<file path="src/rtl/output_uart_tx_pkg.sv">
// Shared types and constants for the output_uart_tx block: word layout and the UART FSM encoding.
package output_uart_tx_pkg;

    localparam int unsigned DATA_WIDTH = 16;
    localparam int unsigned BYTE_WIDTH = 8;

    typedef enum logic [1:0] {
        ST_IDLE  = 2'd0,
        ST_START = 2'd1,
        ST_DATA  = 2'd2,
        ST_STOP  = 2'd3
    } tx_state_e;

    typedef logic [BYTE_WIDTH-1:0] byte_t;

    // Processor output word; the high byte goes out on the line first.
    typedef struct packed {
        byte_t hi;
        byte_t lo;
    } word_t;

    function automatic byte_t sel_byte(input word_t w, input logic hi);
        return hi ? w.hi : w.lo;
    endfunction

endpackage

</file>
<file path="src/rtl/output_uart_tx_if.sv">
// Word-stream and status bundle between the processor-side producer and the UART TX sink.
interface output_uart_tx_if #(
    parameter int unsigned FIFO_DEPTH = 8
) ();
    localparam int unsigned CNT_W = $clog2(FIFO_DEPTH) + 1;

    logic                        in_valid;
    output_uart_tx_pkg::word_t   in_data;
    logic                        clear_overflow;
    logic                        uart_tx;
    logic                        tx_busy;
    logic [CNT_W-1:0]            fifo_count;
    logic                        overflow;

    modport master (
        output in_valid, in_data, clear_overflow,
        input  uart_tx, tx_busy, fifo_count, overflow
    );

    modport slave (
        input  in_valid, in_data, clear_overflow,
        output uart_tx, tx_busy, fifo_count, overflow
    );

endinterface

</file>
<file path="src/rtl/output_uart_tx_out_fifo.sv">
// Synchronous first-word-fall-through FIFO; a write into a full FIFO succeeds when a read happens in the same cycle.
module out_fifo #(
    parameter int unsigned WIDTH = 16,
    parameter int unsigned DEPTH = 8
) (
    input  logic                       clk,
    input  logic                       reset_n,
    input  logic                       wr_en,
    input  logic [WIDTH-1:0]           wr_data,
    input  logic                       rd_en,
    output logic [WIDTH-1:0]           rd_data,
    output logic [$clog2(DEPTH):0]     count,
    output logic                       full,
    output logic                       empty
);
    localparam int unsigned PTR_W = $clog2(DEPTH);
    localparam int unsigned CNT_W = PTR_W + 1;

    logic [WIDTH-1:0] mem [DEPTH];
    logic [PTR_W-1:0] wr_ptr;
    logic [PTR_W-1:0] rd_ptr;
    logic             push_c;
    logic             pop_c;

    assign full    = (count == CNT_W'(DEPTH));
    assign empty   = (count == '0);
    assign pop_c   = rd_en & ~empty;
    assign push_c  = wr_en & (~full | pop_c);
    assign rd_data = mem[rd_ptr];

    // Storage array carries no reset; only the pointers define validity.
    always_ff @(posedge clk) begin
        if (push_c) begin
            mem[wr_ptr] <= wr_data;
        end
    end

    // Pointers wrap naturally because DEPTH is a power of two.
    always_ff @(posedge clk or negedge reset_n) begin
        if (!reset_n) begin
            wr_ptr <= '0;
            rd_ptr <= '0;
            count  <= '0;
        end else begin
            if (push_c) wr_ptr <= wr_ptr + PTR_W'(1);
            if (pop_c)  rd_ptr <= rd_ptr + PTR_W'(1);
            case ({push_c, pop_c})
                2'b10:   count <= count + CNT_W'(1);
                2'b01:   count <= count - CNT_W'(1);
                default: count <= count;
            endcase
        end
    end

endmodule

</file>
<file path="src/rtl/output_uart_tx.sv">
// Buffers processor output words and serialises each as two 8N1 UART frames, high byte first.
module output_uart_tx
    import output_uart_tx_pkg::*;
#(
    parameter int unsigned FIFO_DEPTH   = 8,
    parameter int unsigned CLKS_PER_BIT = 868
) (
    input  logic               clk,
    input  logic               reset_n,
    output_uart_tx_if.slave    bus
);
    localparam int unsigned CNT_W  = $clog2(FIFO_DEPTH) + 1;
    localparam int unsigned BAUD_W = $clog2(CLKS_PER_BIT);

    tx_state_e          state, state_d;
    logic [BAUD_W-1:0]  baud, baud_d;
    logic [2:0]         bit_idx, bit_d;
    byte_t              shift, shift_d;
    word_t              hold, hold_d;
    logic               hi, hi_d;
    logic               tx_d;

    logic               pop_c;
    logic               drop_c;
    logic               baud_end_c;
    word_t              fifo_rd_data;
    logic [CNT_W-1:0]   fifo_cnt;
    logic               fifo_full;
    logic               fifo_empty;

    out_fifo #(
        .WIDTH (DATA_WIDTH),
        .DEPTH (FIFO_DEPTH)
    ) u_fifo (
        .clk     (clk),
        .reset_n (reset_n),
        .wr_en   (bus.in_valid),
        .wr_data (bus.in_data),
        .rd_en   (pop_c),
        .rd_data (fifo_rd_data),
        .count   (fifo_cnt),
        .full    (fifo_full),
        .empty   (fifo_empty)
    );

    assign bus.fifo_count = fifo_cnt;
    assign baud_end_c     = (baud == BAUD_W'(CLKS_PER_BIT - 1));
    assign drop_c         = bus.in_valid & fifo_full & ~pop_c;

    // Next-state, datapath and line-level decode.
    always_comb begin
        state_d = state;
        baud_d  = baud;
        bit_d   = bit_idx;
        shift_d = shift;
        hold_d  = hold;
        hi_d    = hi;
        pop_c   = 1'b0;
        tx_d    = 1'b1;

        case (state)
            ST_IDLE: begin
                if (!fifo_empty) begin
                    pop_c   = 1'b1;
                    hold_d  = fifo_rd_data;
                    hi_d    = 1'b1;
                    shift_d = sel_byte(fifo_rd_data, 1'b1);
                    baud_d  = '0;
                    bit_d   = '0;
                    state_d = ST_START;
                end
            end
            ST_START: begin
                if (baud_end_c) begin
                    baud_d  = '0;
                    bit_d   = '0;
                    state_d = ST_DATA;
                end else begin
                    baud_d  = baud + BAUD_W'(1);
                end
            end
            ST_DATA: begin
                if (baud_end_c) begin
                    baud_d  = '0;
                    shift_d = {1'b0, shift[BYTE_WIDTH-1:1]};
                    if (bit_idx == 3'd7) begin
                        state_d = ST_STOP;
                    end else begin
                        bit_d   = bit_idx + 3'd1;
                    end
                end else begin
                    baud_d  = baud + BAUD_W'(1);
                end
            end
            ST_STOP: begin
                if (baud_end_c) begin
                    baud_d = '0;
                    if (hi) begin
                        hi_d    = 1'b0;
                        shift_d = sel_byte(hold, hi_d);
                        state_d = ST_START;
                    end else begin
                        state_d = ST_IDLE;
                    end
                end else begin
                    baud_d  = baud + BAUD_W'(1);
                end
            end
            default: state_d = ST_IDLE;
        endcase

        // Line value is decoded from next state so uart_tx comes straight off a flop.
        case (state_d)
            ST_START: tx_d = 1'b0;
            ST_DATA:  tx_d = shift_d[0];
            default:  tx_d = 1'b1;
        endcase
    end

    always_ff @(posedge clk or negedge reset_n) begin
        if (!reset_n) begin
            state   <= ST_IDLE;
            baud    <= '0;
            bit_idx <= '0;
            shift   <= '0;
            hold    <= '0;
            hi      <= 1'b0;
        end else begin
            state   <= state_d;
            baud    <= baud_d;
            bit_idx <= bit_d;
            shift   <= shift_d;
            hold    <= hold_d;
            hi      <= hi_d;
        end
    end

    // Registered status outputs; a drop wins over a same-cycle clear.
    always_ff @(posedge clk or negedge reset_n) begin
        if (!reset_n) begin
            bus.uart_tx  <= 1'b1;
            bus.tx_busy  <= 1'b0;
            bus.overflow <= 1'b0;
        end else begin
            bus.uart_tx  <= tx_d;
            bus.tx_busy  <= (state != ST_IDLE) | ~fifo_empty;
            if (drop_c) begin
                bus.overflow <= 1'b1;
            end else if (bus.clear_overflow) begin
                bus.overflow <= 1'b0;
            end
        end
    end

endmodule
</file>
<file path="src/flat_wrapper.sv">
// flat-port wrapper written by rule: the top's interface ports become plain ports
module output_uart_tx_flat import output_uart_tx_pkg::*;
#(
    parameter int unsigned FIFO_DEPTH   = 8,
    parameter int unsigned CLKS_PER_BIT = 868
)
  (clk, reset_n, bus_in_valid, bus_in_data, bus_clear_overflow, bus_uart_tx, bus_tx_busy, bus_fifo_count, bus_overflow);
  output_uart_tx_if #(.FIFO_DEPTH(FIFO_DEPTH)) bus_i ();
  input  logic clk;
  input  logic reset_n;
  input wire logic [$bits(bus_i.in_valid)-1:0] bus_in_valid;
  input wire logic [$bits(bus_i.in_data)-1:0] bus_in_data;
  input wire logic [$bits(bus_i.clear_overflow)-1:0] bus_clear_overflow;
  output wire logic [$bits(bus_i.uart_tx)-1:0] bus_uart_tx;
  output wire logic [$bits(bus_i.tx_busy)-1:0] bus_tx_busy;
  output wire logic [$bits(bus_i.fifo_count)-1:0] bus_fifo_count;
  output wire logic [$bits(bus_i.overflow)-1:0] bus_overflow;
  assign bus_i.in_valid = bus_in_valid;
  assign bus_i.in_data = bus_in_data;
  assign bus_i.clear_overflow = bus_clear_overflow;
  assign bus_uart_tx = bus_i.uart_tx;
  assign bus_tx_busy = bus_i.tx_busy;
  assign bus_fifo_count = bus_i.fifo_count;
  assign bus_overflow = bus_i.overflow;
  output_uart_tx #(.FIFO_DEPTH(FIFO_DEPTH), .CLKS_PER_BIT(CLKS_PER_BIT)) u_core (.clk(clk), .reset_n(reset_n), .bus(bus_i));
endmodule
</file>
<file path="config.mk">
export PLATFORM = ihp-sg13g2
export DESIGN_NAME = output_uart_tx_flat
export DESIGN_NICKNAME = d
export VERILOG_FILES = /design/src/rtl/output_uart_tx_pkg.sv /design/src/rtl/output_uart_tx_if.sv /design/src/rtl/output_uart_tx_out_fifo.sv /design/src/rtl/output_uart_tx.sv /design/src/flat_wrapper.sv
export SDC_FILE = /design/constraint.sdc
export NUM_CORES = 1
export LEC_CHECK = 0
export BUFFER_PORTS_ARGS = -buffer_cell sg13g2_buf_2
export CORE_ASPECT_RATIO = 0.6
export CORE_UTILIZATION = 40
export DETAILED_ROUTE_END_ITERATION = 8
export GPL_TIMING_DRIVEN = 0
export HOLD_SLACK_MARGIN = 0.03
export PLACE_DENSITY_LB_ADDON = 0.05
export SYNTH_ARGS = -nofsm -noshare
export SYNTH_HDL_FRONTEND = slang
export SYNTH_SLANG_ARGS = --single-unit
</file>
<file path="constraint.sdc">
create_clock -name clk -period 3.6 [get_ports clk]
set_input_delay 0.9 -clock clk [delete_from_list [all_inputs] [get_ports clk]]
set_output_delay 0.9 -clock clk [all_outputs]
set_load 0.02 [all_outputs]
</file>
==> key figures, run 1 <==
Floorplanning
  • Number of well taps: 0
  • Effective utilization at floorplan: 41.4%
  • Placeable core area: ~0.036 mm2
  • Die Footprint: 0.0518 mm2
  • Floorplan die width: around 280 um
  • Vert. Die Dim: ~180 um
  • Std-Cell Rows: 38
  • Count of boundary I/O pins: 27

Place
  • Total instance count after detailed placement: ~800
  • Global placer's final weighted congestion: 0.450
  • DP Worst Slack: 1.11 ns
  • Port Buffers: 9
  • Post-DP HPWL: 20.3 mm

Setup path
  • Delay of the slowest cell on the worst path: slightly below 0.4 ns
  • Req. time, crit path: 3.85 ns
  • Critical path endpoint category: register
  • CP max FO: 8
  • Arrival time of data at the critical path endpoint: 2.49 ns
  • Cells on worst reg2reg path: 8
  • Cell mode on critical path: buf_2
  • Cell Chain, Critical Path: buf_2, buf_2, buf_1, buf_2, buf_1, mux4_1, a21oi_1, o21ai_1
  • Cell with the biggest individual delay on the critical path: buf_1
  • Sort of element at the start of the critical path: register
  • Crit path kind: register to register
  • Setup slack on the worst flop-to-flop path: around 1.4 ns

Clocking
  • Level count of the clock H-tree: 5
  • Clock buffer count from CTS: 49
  • Clock sink count: 173
  • Post-CTS Setup Inserts: 0
  • CTS-repair resized insts: 0
  • Hold_buf cts: 0
  • CTS tree: built
  • Largest buffer count on any clock path: 3
  • Clock latency on the worst-skew pair: 0.37 ns
  • Clock tree root buffer cell: buf_8
  • Clock transition at path regs: roughly 0.030 ns

Layout
  • Top library cells by usage in the layout, fill and taps aside: dfrbpq_1 (173), mux2_1 (136), tiehi (128)
  • Number of nets in the layout: between 800 and 900
  • Fraction of layout cells with a size suffix above 1: a little over a tenth
  • # diodes: 0
  • Number of non-filler instances in the completed layout: between 800 and 900
  • Most common cell after layout, fill and taps aside: dfrbpq_1
  • Final design utilization: 49.4%
  • Area growth syn-to-layout: 19.2%

Yosys
  • Synth Warn #: 1
  • Area of the mapped netlist: roughly 0.015 mm2
  • Mapped Cells: 618
  • Post-synthesis sequential area ratio: 57.7%
  • Post-synthesis cell type count: 32
  • Post-synthesis register bit count: ~170
  • Post-synthesis average cell area: roughly 24 um2
  • Predominant post-synthesis flop cell: dfrbpq_1

Power
  • Worst-case vdd ir drop: 4.20 mV
  • Total net switching power: 1.80 mW
  • Combinational Power Share: 25.2%
  • Clock power frac: 24.1%
  • Cell leakage power: 1240 nW
  • Sequential share of power: 50.6%
  • Internal portion of total power: 6.33 mW
  • Net switching share of the total power: approximately 22%
  • Power density cells: 464 mW/mm2

Route
  • First-pass DRT Iterations: 4
  • Total length of routed Metal3 wires: 14.7 mm
  • Metal4 WL post-DR: approximately 68 um
  • Mean routed wirelength per cell: 31.8 um
  • Vias: 5048
  • Count of antenna-violating nets left after detailed routing: 0
  • Via density per instance: 5.94
  • Count of unresolved DRC violations after routing: 0
  • Drt initial violations: 195
  • Detailed-routing wirelength on Metal2: ~12 mm
  • Wire length reported by the detailed router: 27.0 mm

Timing
  • Number of max-fanout violations in the final report: 1
  • Hold violation total from the final report: 0
  • Achievable Freq: 446 MHz
  • Worst path setup slack after routing: roughly 1.4 ns
  • Final-report max-slew violation count: 0
  • Actual slew at the worst max-slew pin: just under 0.5 ns
  • Unrepaired setup endpoints after global routing: false
  • Worst slew slack as a fraction of its limit: between 80% and 90%
  • Post-route worst hold slack: approximately 0.29 ns
  • Final number of setup-violating endpoints: 0
  • Final clock period utilization by the worst path: a little over 60%
  • Final critical delay including setup and external delays: between 2 and 2.5 ns
  • Total negative setup slack: 0 ns
  • Layout Skew: slightly above 0.007 ns

Hold path
  • Number of cells traversed by the worst hold path: 2
  • Type of the most critical hold path: register to register

GRT
  • Tot GR Track Use: 7.13%
  • Remaining global-route overflow: 0
  • Global-route wire length before repair: 41.7 mm
  • Initial antenna violation count: 0
  • Number of global-route vias before repair: 5759
  • Pin count of the biggest net entering global routing: 17

Outcome
  • Failing checks: fanout limit
  • Status: finished, violations left

Job
  • Max-cap check violation count: 0
flip-flops by register name (all words and copies together), names as in the netlist, 3 cells and up:
| name | flops |
|---|---|
| u_core.u_fifo.mem | 128 |
| u_core.u_fifo.rd_ptr | 3 |
| u_core.baud | 10 |
| u_core.hold | 8 |
| u_core.u_fifo.count | 4 |
| u_core.shift | 8 |
| u_core.u_fifo.wr_ptr | 3 |
| u_core.bit_idx | 3 |
cells in the mapped netlist (7+ instances only):
cell type / n / share of area [%]
nand2_1: 35 / 1.7
a21oi_1: 19 / 1.2
nor2b_1: 12 / 0.74
dfrbpq_1: 173 / 58
buf_2: 23 / 1.4
inv_1: 12 / 0.44
buf_1: 33 / 1.6
nand2b_1: 7 / 0.43
a21o_1: 10 / 0.86
nor2_1: 12 / 0.59
o21ai_1: 40 / 2.5
nand3_1: 14 / 0.86
a22oi_1: 11 / 0.81
mux2_1: 136 / 17
mux4_1: 32 / 8.3
cells by family (layout without fill, tap and decap cells):
| logic type | Yosys count | in the layout | synth area share [%] |
|---|---|---|---|
| multiplexers | 169 | 169 | 25.2 |
| buffers and inverters | 73 | 178 | 4.05 |
| other | 1 | 128 | 0.0494 |
| flip-flops | 173 | 173 | 57.7 |
| AO/OA/AOI/OAI | 81 | 81 | 5.42 |
| AND/OR/NAND/NOR | 112 | 112 | 6.73 |
| XOR/XNOR | 9 | 9 | 0.889 |
critical path: cells and delay by family (launching register included):
family                 cells  cell delay (ns)
DFF                        1             0.17
buffers and inverters      5             1.37
AOI/OAI and AO/OA          2             0.25
muxes                      1             0.32
worst paths after layout:
| check | from | endpoint |
|---|---|---|
| max | u_core.u_fifo.rd_ptr[0] | u_core.hold[6] |
| min | u_core.hold[6] | u_core.hold[6] |
| max reg2reg | u_core.u_fifo.rd_ptr[0] | u_core.hold[6] |
| min reg2reg | u_core.hold[6] | u_core.hold[6] |
| max in group asynchronous | reset_n | u_core.hold[0] |
| min in group asynchronous | reset_n | u_core.u_fifo.wr_ptr[1] |
final cells by class:
class	count	area, um2
fillers	1957	18000
clock inverters	13	70.8
clock buffers	49	1500
repair buffers	43	328
inverters	12	65.3
flip-flops and latches	173	8480
plain buffers	61	530
multi-input cells	371	5620
tie cells	128	929
per-layer routing:
layer / global-route usage [%] / vias to the layer above / part of all wire [%]
Metal1: - / 2704 / -
Metal2: 14.3 / 2310 / 45
Metal3: 14.1 / 31 / 54
Metal4: 0 / 3 / 0.25
Metal5: 0 / - / 0.022
power groups by stage:
stage	logic, mW	clock network, mW	registers, mW
final	2.05	1.96	4.12
after CTS	2.08	1.98	4.12
after global routing	2.24	2.07	4.19
after global placement	1.98	0	4.11
after detailed placement	2.06	0	4.15
after floorplan	1.57	0	4.04
metrics by stage:
stage / power (mW) / cell area (um2)
floorplan: 5.61 / 15600
global placement: 6.09 / 15700
detailed placement: 6.21 / 16000
CTS: 8.18 / 17500
global route: 8.50 / 17500
finish: 8.13 / 17500
Power figures use the tool's default switching activity.
==> inputs of run 2 (changes only) <==
- ABC_AREA: default -> 1
- clock period: 3.6 -> 2.3 ns (I/O delays scaled with it)
==> run 2 against run 1 <==
The run still ends with fanout limit unresolved. Final cell count rose by 39%. Combinational power fell by 26%. Clock-buffer cell count did not move. Clock skew barely moved. Die area rose by 0.43%. First-iteration DRC count rose by 3.6%. Wire length rose by 23%. Critical endpoint is now u_core.hold[4]. Largest cell class unchanged.
==> key figures, run 2 <==
Route
  • Via density per instance: 5.67 (was 5.94)
  • Total length of routed Metal3 wires: 18.5 mm (was 14.7 mm)
  • First-pass DRT Iterations: 4 (unchanged)
  • Metal4 WL post-DR: 412 um (was 68 um)
  • Count of antenna-violating nets left after detailed routing: 0 (unchanged)
  • Wire length reported by the detailed router: 33.3 mm (was 27.0 mm)
  • Count of unresolved DRC violations after routing: 0 (unchanged)
  • Vias: 6674 (was 5048)
  • Drt initial violations: 202 (was 195)
  • Detailed-routing wirelength on Metal2: 14.4 mm (was 12.2 mm)
  • Mean routed wirelength per cell: 28.3 um (was 31.8 um)

Floorplanning
  • Floorplan die width: 283 um (was 282 um)
  • Vert. Die Dim: 184 um (was 183 um)
  • Die Footprint: 0.0521 mm2 (was 0.0518 mm2)
  • Count of boundary I/O pins: 27 (unchanged)
  • Std-Cell Rows: 39 (was 38)
  • Number of well taps: 0 (unchanged)
  • Effective utilization at floorplan: 40.5% (was 41.4%)
  • Placeable core area: 0.0365 mm2 (was 0.0355 mm2)

Yosys
  • Synth top cells by count: nand2_1 (192), dfrbpq_1 (173), o21ai_1 (162), nand3_1 (83), inv_1 (62) (was dfrbpq_1 (173), mux2_1 (136), o21ai_1 (40), nand2_1 (35), buf_1 (33))
  • Mapped Cells: 909 (was 618)
  • Predominant post-synthesis flop cell: dfrbpq_1 (unchanged)
  • Post-synthesis sequential area ratio: 57.4% (was 57.7%)
  • Leading area contributor after synthesis: dfrbpq_1 (unchanged)
  • Fraction of synthesized cell area taken by the top area cell type: 57.4% (was 57.7%)
  • Synth Warn #: 1 (unchanged)
  • Biggest area contributors in the synthesized netlist: dfrbpq_1 (57%), o21ai_1 (9.9%), nand2_1 (9.4%) (was dfrbpq_1 (58%), mux2_1 (17%), mux4_1 (8.3%))
  • Most frequent cell after synthesis: nand2_1 (was dfrbpq_1)
  • Post-synthesis cell type count: 28 (was 32)
  • Post-synthesis register bit count: 173 (unchanged)
  • Post-synthesis average cell area: 16.3 um2 (was 23.8 um2)
  • Area of the mapped netlist: 0.0148 mm2 (was 0.0147 mm2)

Hold path
  • Number of cells traversed by the worst hold path: 2 (unchanged)
  • Type of the most critical hold path: register to register (unchanged)
  • Hold path startpoint: u_core.bus.overflow (was u_core.hold[6])
  • Capture endpoint of the worst hold path: u_core.bus.overflow (was u_core.hold[6])

Power
  • Clock power frac: 29.6% (was 24.1%)
  • Worst-case vdd ir drop: 4.90 mV (was 4.20 mV)
  • Net switching share of the total power: 21.2% (was 22.2%)
  • Internal portion of total power: 8.22 mW (was 6.33 mW)
  • Sequential share of power: 55.8% (was 50.6%)
  • Power density cells: 583 mW/mm2 (was 464 mW/mm2)
  • Combinational Power Share: 14.6% (was 25.2%)
  • Cell leakage power: 1250 nW (was 1240 nW)
  • Total net switching power: 2.21 mW (was 1.80 mW)

GRT
  • Global-route wire length before repair: 50.3 mm (was 41.7 mm)
  • Tot GR Track Use: 8.69% (was 7.13%)
  • Number of global-route vias before repair: 7123 (was 5759)
  • Remaining global-route overflow: 0 (unchanged)
  • Initial antenna violation count: 0 (unchanged)
  • Pin count of the biggest net entering global routing: 17 (unchanged)

Clocking
  • Clock sink count: 173 (unchanged)
  • Clock latency on the worst-skew pair: 0.38 ns (was 0.37 ns)
  • Clock buffer count from CTS: 49 (unchanged)
  • CTS tree: built (unchanged)
  • Clock transition at path regs: 0.03 ns (about the same)
  • Largest buffer count on any clock path: 3 (unchanged)
  • Clock tree root buffer cell: buf_8 (unchanged)
  • Level count of the clock H-tree: 5 (unchanged)
  • CTS-repair resized insts: 0 (unchanged)
  • Hold_buf cts: 0 (unchanged)
  • Post-CTS Setup Inserts: 0 (unchanged)

Setup path
  • Startpoint of the most critical register-to-register path: u_core.u_fifo.rd_ptr[0] (unchanged)
  • Delay of the slowest cell on the worst path: 0.28 ns (was 0.39 ns)
  • Cell with the biggest individual delay on the critical path: nor2_1 (was buf_1)
  • CP max FO: 8 (unchanged)
  • Cells on worst reg2reg path: 11 (was 8)
  • End of the worst register-to-register path: u_core.hold[4] (was u_core.hold[6])
  • Cell Chain, Critical Path: buf_2, buf_1, nor2_1, buf_2, buf_1, buf_2, buf_1, a22oi_1, nand3_1, nand3_1, o21ai_1 (was buf_2, buf_2, buf_1, buf_2, buf_1, mux4_1, a21oi_1, o21ai_1)
  • CP bufs+invs: 6 (was 5)
  • Arrival time of data at the critical path endpoint: 2.37 ns (was 2.49 ns)
  • Crit path kind: register to register (unchanged)
  • Req. time, crit path: 2.54 ns (was 3.85 ns)
  • Setup slack on the worst flop-to-flop path: 0.17 ns (was 1.36 ns)
  • Critical path endpoint category: register (unchanged)
  • Sort of element at the start of the critical path: register (unchanged)
  • Family of cells with the greatest summed delay on the critical path: buffers and inverters (unchanged)

Timing
  • Final critical delay including setup and external delays: 2.13 ns (was 2.24 ns)
  • Actual slew at the worst max-slew pin: 0.337 ns (was 0.487 ns)
  • Layout Skew: 0.00737 ns (was 0.00709 ns)
  • Number of max-fanout violations in the final report: 1 (unchanged)
  • Final number of setup-violating endpoints: 0 (unchanged)
  • Final-report max-slew violation count: 0 (unchanged)
  • Unrepaired setup endpoints after global routing: false (unchanged)
  • Total negative setup slack: 0 ns (unchanged)
  • Final clock period utilization by the worst path: 92.7% (was 62.2%)
  • Worst slew slack as a fraction of its limit: 86.5% (was 80.6%)
  • Achievable Freq: 469 MHz (was 446 MHz)
  • Hold violation total from the final report: 0 (unchanged)
  • Post-route worst hold slack: 0.286 ns (was 0.295 ns)

Layout
  • Register name with the most flops: u_core.u_fifo.mem (unchanged)
  • Fraction of layout cells with a size suffix above 1: 10.8% (was 10.6%)
  • Largest registers in the final layout: u_core.u_fifo.mem: 128 flops, u_core.baud: 10 flops (unchanged)
  • Fillers: 2169 (was 1957)
  • # diodes: 0 (unchanged)
  • Number of nets in the layout: 1187 (was 859)
  • Largest register FFs: 128 (unchanged)
  • Most common cell after layout, fill and taps aside: nand2_1 (was dfrbpq_1)
  • Number of non-filler instances in the completed layout: 1178 (was 850)
  • Area growth syn-to-layout: 21.1% (was 19.2%)
  • Top library cells by usage in the layout, fill and taps aside: nand2_1 (192), dfrbpq_1 (173), o21ai_1 (162) (was dfrbpq_1 (173), mux2_1 (136), tiehi (128))
  • Final design utilization: 49.0% (was 49.4%)

Place
  • Total instance count after detailed placement: 1116 (was 788)
  • Port Buffers: 26 (was 9)
  • Global placer's final weighted congestion: 0.444 (was 0.450)
  • Post-DP HPWL: 25.7 mm (was 20.3 mm)

Outcome
  • Status: finished, violations left (unchanged)
  • Failing checks: fanout limit (unchanged)

Job
  • Max-cap check violation count: 0 (unchanged)
==> run 2: power groups by stage <==
stage,clock (mW),combinational (mW),sequential (mW)
2_1_floorplan,0,1.06,5.78
3_3_place_gp,0,1.46,5.85
3_5_place_dp,0,1.52,5.85
4_1_cts,3.12,1.53,5.82
5_1_grt,3.26,1.73,5.90
6_report,3.09,1.52,5.82
==> run 2: cell type report <==
class,count,area [um2],area share (%)
clock buffer,49,1500,8.40
timing repair buffer,80,628,3.51
tie,128,929,5.19
clock inverter,13,70.8,0.395
sequential,173,8480,47.3
inverter,65,367,2.05
multi-input combinational,620,5400,30.2
buffer,50,526,2.94
==> run 2: kinds of logic after synthesis <==
kind of cell	after synthesis	share of synthesized area, %
compound gates	218	13.8
xor+xnor	9	0.884
buf+inv	115	6.04
flops	173	57.4
other cells	1	0.0491
simple gates	393	21.9
==> run 2: metal layers <==
metal / GRT usage, % / vias up / share of wire [%]
Metal1: - / 3556 / -
Metal2: 17.2 / 3061 / 43
Metal4: 0 / 0 / 1.2
Metal5: 0 / - / 0
Metal3: 17.4 / 57 / 56
==> run 2: worst max path at each step <==
stage,startpoint,cells after the start,to
2_1_floorplan,bus_in_valid,9,u_core.u_fifo.count[3]
3_3_place_gp,u_core.u_fifo.rd_ptr[0],7,u_core.hold[3]
3_5_place_dp,u_core.u_fifo.rd_ptr[0],11,u_core.hold[4]
4_1_cts,u_core.u_fifo.rd_ptr[0],11,u_core.hold[4]
5_1_grt,u_core.u_fifo.rd_ptr[0],11,u_core.hold[4]
6_report,u_core.u_fifo.rd_ptr[0],11,u_core.hold[4]
==> run 2: worst reg2reg max path, stage delays in order (launching register included) <==
cell	delay [ns]
dfrbpq_1	0.20
buf_2	0.11
buf_1	0.18
nor2_1	0.28
buf_2	0.18
buf_1	0.23
buf_2	0.16
buf_1	0.19
a22oi_1	0.12
nand3_1	0.05
nand3_1	0.21
o21ai_1	0.08
==> run 2: metrics by stage <==
step                      area (um2)  setup WS, ns  total power [mW]
after global routing           17900        0.0234              10.9
after detailed placement       16300         0.198              7.37
after CTS                      17900         0.182              10.5
after global placement         15900         0.612              7.30
after floorplan                15700          1.05              6.84
final                          17900         0.168              10.4
==> inputs of run 3 (changes only) <==
- CTS_BUF_LIST: default -> sg13g2_buf_16
==> run 3 against run 2 <==
The run still ends with fanout limit unresolved. Design area is 4.0% higher. Critical path depth did not move. Combinational power about the same. Critical path type unchanged. Largest power group unchanged.
==> key figures, run 3 (synthesis results as in run 2) <==
Route
  • Total length of routed Metal3 wires: 18.5 mm (about the same)
  • Top layer reached by signal wires: Metal4 (unchanged)
  • Detailed-routing wirelength on Metal2: 14.5 mm (was 14.4 mm)
  • Vias: 6608 (was 6674)
  • Count of antenna-violating nets left after detailed routing: 0 (unchanged)
  • First-pass DRT Iterations: 4 (unchanged)
  • Drt initial violations: 227 (was 202)
  • Wire length reported by the detailed router: 33.5 mm (was 33.3 mm)
  • Metal4 WL post-DR: 463 um (was 412 um)
  • Count of unresolved DRC violations after routing: 0 (unchanged)
  • Via density per instance: 5.61 (was 5.67)
  • Mean routed wirelength per cell: 28.4 um (was 28.3 um)

Layout
  • Area occupied by registers: 0.00848 mm2 (unchanged)
  • # diodes: 0 (unchanged)
  • Fraction of layout cells with a size suffix above 1: 10.8% (unchanged)
  • Largest registers in the final layout: u_core.u_fifo.mem: 128 flops, u_core.baud: 10 flops (unchanged)
  • Most common cell after layout, fill and taps aside: nand2_1 (unchanged)
  • Number of nets in the layout: 1187 (unchanged)
  • Footprint of the multi-input gates: 0.00540 mm2 (unchanged)
  • Top library cells by usage in the layout, fill and taps aside: nand2_1 (192), dfrbpq_1 (173), o21ai_1 (162) (unchanged)
  • Fillers: 2105 (was 2169)
  • Register name with the most flops: u_core.u_fifo.mem (unchanged)
  • Area growth syn-to-layout: 26.0% (was 21.1%)
  • Number of non-filler instances in the completed layout: 1178 (unchanged)
  • Final design utilization: 51.0% (was 49.0%)
  • Largest register FFs: 128 (unchanged)
  • Summed area of non-filler cells in the final layout: 0.0186 mm2 (was 0.0179 mm2)

Place
  • Post-DP HPWL: 25.7 mm (unchanged)
  • DP Worst Slack: 0.198 ns (unchanged)
  • Global placer's final weighted congestion: 0.444 (unchanged)
  • Port Buffers: 26 (unchanged)
  • Total instance count after detailed placement: 1116 (unchanged)
  • Post-detailed-placement cell area: 0.0163 mm2 (unchanged)

Clocking
  • Hold_buf cts: 0 (unchanged)
  • CTS-repair resized insts: 0 (unchanged)
  • Level count of the clock H-tree: 5 (unchanged)
  • Clock tree root buffer cell: buf_16 (was buf_8)
  • Clock buffer count from CTS: 49 (unchanged)
  • Clock sink count: 173 (unchanged)
  • Post-CTS Setup Inserts: 0 (unchanged)
  • Clock latency on the worst-skew pair: 0.29 ns (was 0.38 ns)
  • Clock transition at path regs: 0.02 ns (was 0.03 ns)
  • Largest buffer count on any clock path: 3 (unchanged)
  • CTS tree: built (unchanged)

Setup path
  • Cell Chain, Critical Path: buf_2, buf_1, nor2_1, buf_2, buf_1, buf_2, buf_1, a22oi_1, nand3_1, nand3_1, o21ai_1 (unchanged)
  • CP max FO: 8 (unchanged)
  • Sort of element at the start of the critical path: register (unchanged)
  • Req. time, crit path: 2.46 ns (was 2.54 ns)
  • Family of cells with the greatest summed delay on the critical path: buffers and inverters (unchanged)
  • Setup slack on the worst flop-to-flop path: 0.18 ns (was 0.17 ns)
  • Arrival time of data at the critical path endpoint: 2.27 ns (was 2.37 ns)
  • CP bufs+invs: 6 (unchanged)
  • Crit path kind: register to register (unchanged)
  • Delay of the slowest cell on the worst path: 0.28 ns (about the same)
  • Cell with the biggest individual delay on the critical path: nor2_1 (unchanged)
  • Critical path endpoint category: register (unchanged)

Outcome
  • Status: finished, violations left (unchanged)
  • Failing checks: fanout limit (unchanged)

Timing
  • Number of max-fanout violations in the final report: 1 (unchanged)
  • Hold violation total from the final report: 0 (unchanged)
  • Final clock period utilization by the worst path: 92.0% (was 92.7%)
  • Total negative setup slack: 0 ns (unchanged)
  • Final number of setup-violating endpoints: 0 (unchanged)
  • Achievable Freq: 472 MHz (was 469 MHz)
  • Worst slew slack as a fraction of its limit: 87.0% (was 86.5%)
  • Final critical delay including setup and external delays: 2.12 ns (was 2.13 ns)
  • Layout Skew: 0.00547 ns (was 0.00737 ns)
  • Unrepaired setup endpoints after global routing: false (unchanged)
  • Post-route worst hold slack: 0.283 ns (was 0.286 ns)
  • Actual slew at the worst max-slew pin: 0.326 ns (was 0.337 ns)
  • Worst path setup slack after routing: 0.184 ns (was 0.168 ns)
  • Final-report max-slew violation count: 0 (unchanged)

GRT
  • Remaining global-route overflow: 0 (unchanged)
  • Pin count of the biggest net entering global routing: 17 (unchanged)
  • Tot GR Track Use: 8.71% (was 8.69%)
  • Global-route wire length before repair: 50.4 mm (was 50.3 mm)
  • Number of global-route vias before repair: 7136 (was 7123)
  • Initial antenna violation count: 0 (unchanged)

Power
  • Worst-case vdd ir drop: 5.22 mV (was 4.90 mV)
  • Power density cells: 625 mW/mm2 (was 583 mW/mm2)
  • Total power consumption of the routed design: 11.6 mW (was 10.4 mW)
  • Cell leakage power: 1230 nW (was 1250 nW)

Hold path
  • Type of the most critical hold path: register to register (unchanged)

Floorplanning
  • Number of well taps: 0 (unchanged)
  • Count of boundary I/O pins: 27 (unchanged)
  • Placeable core area: 0.0365 mm2 (unchanged)
  • Vert. Die Dim: 184 um (unchanged)
  • Effective utilization at floorplan: 40.5% (unchanged)
  • Die Footprint: 0.0521 mm2 (unchanged)
  • Std-Cell Rows: 39 (unchanged)
  • Floorplan die width: 283 um (unchanged)

Job
  • Max-cap check violation count: 0 (unchanged)
[run 3: cell types whose count changed in the layout (fill, tap and decap cells not counted)]
cell	change
buf_8	-33
buf_16	+33
[run 3: power by group]
part	internal [mW]	total [mW]	switching, mW
registers	5.50	5.83	0.335
logic	0.650	1.52	0.872
clock network	3.10	4.28	1.18
total	9.25	11.6	2.38
[run 3: final cells by class]
cell class                      instances  area share [%]
Clock buffer                           49            11.9
Sequential cell                       173            45.5
Tie cell                              128            4.99
Timing Repair Buffer                   80            3.37
Buffer                                 50            2.83
Inverter                               65            1.97
Multi-Input combinational cell        620            29.0
Clock inverter                         13           0.380
[run 3: path summary, 6_finish.rpt]
kind	startpoint	endpoint	depth (start not counted)
setup / recovery	u_core.u_fifo.rd_ptr[0]	u_core.hold[4]	11
hold / removal	u_core.u_fifo.mem[4][14]	u_core.u_fifo.mem[4][14]	2
setup reg to reg	u_core.u_fifo.rd_ptr[0]	u_core.hold[4]	11
hold reg to reg	u_core.u_fifo.mem[4][14]	u_core.u_fifo.mem[4][14]	2
max in group asynchronous	reset_n	u_core.shift[5]	4
min in group asynchronous	reset_n	u_core.u_fifo.wr_ptr[2]	2
[run 3: tightest hold or removal path, cell delays in order (launching register included)]
cell,delay (ns)
dfrbpq_1,0.17
nand2_1,0.04
o21ai_1,0.04
[run 3: layer usage]
metal   up-vias  GRT usage, %
Metal5        -             0
Metal4        0             0
Metal3       50          17.4
Metal2     3008          17.3
Metal1     3550             -
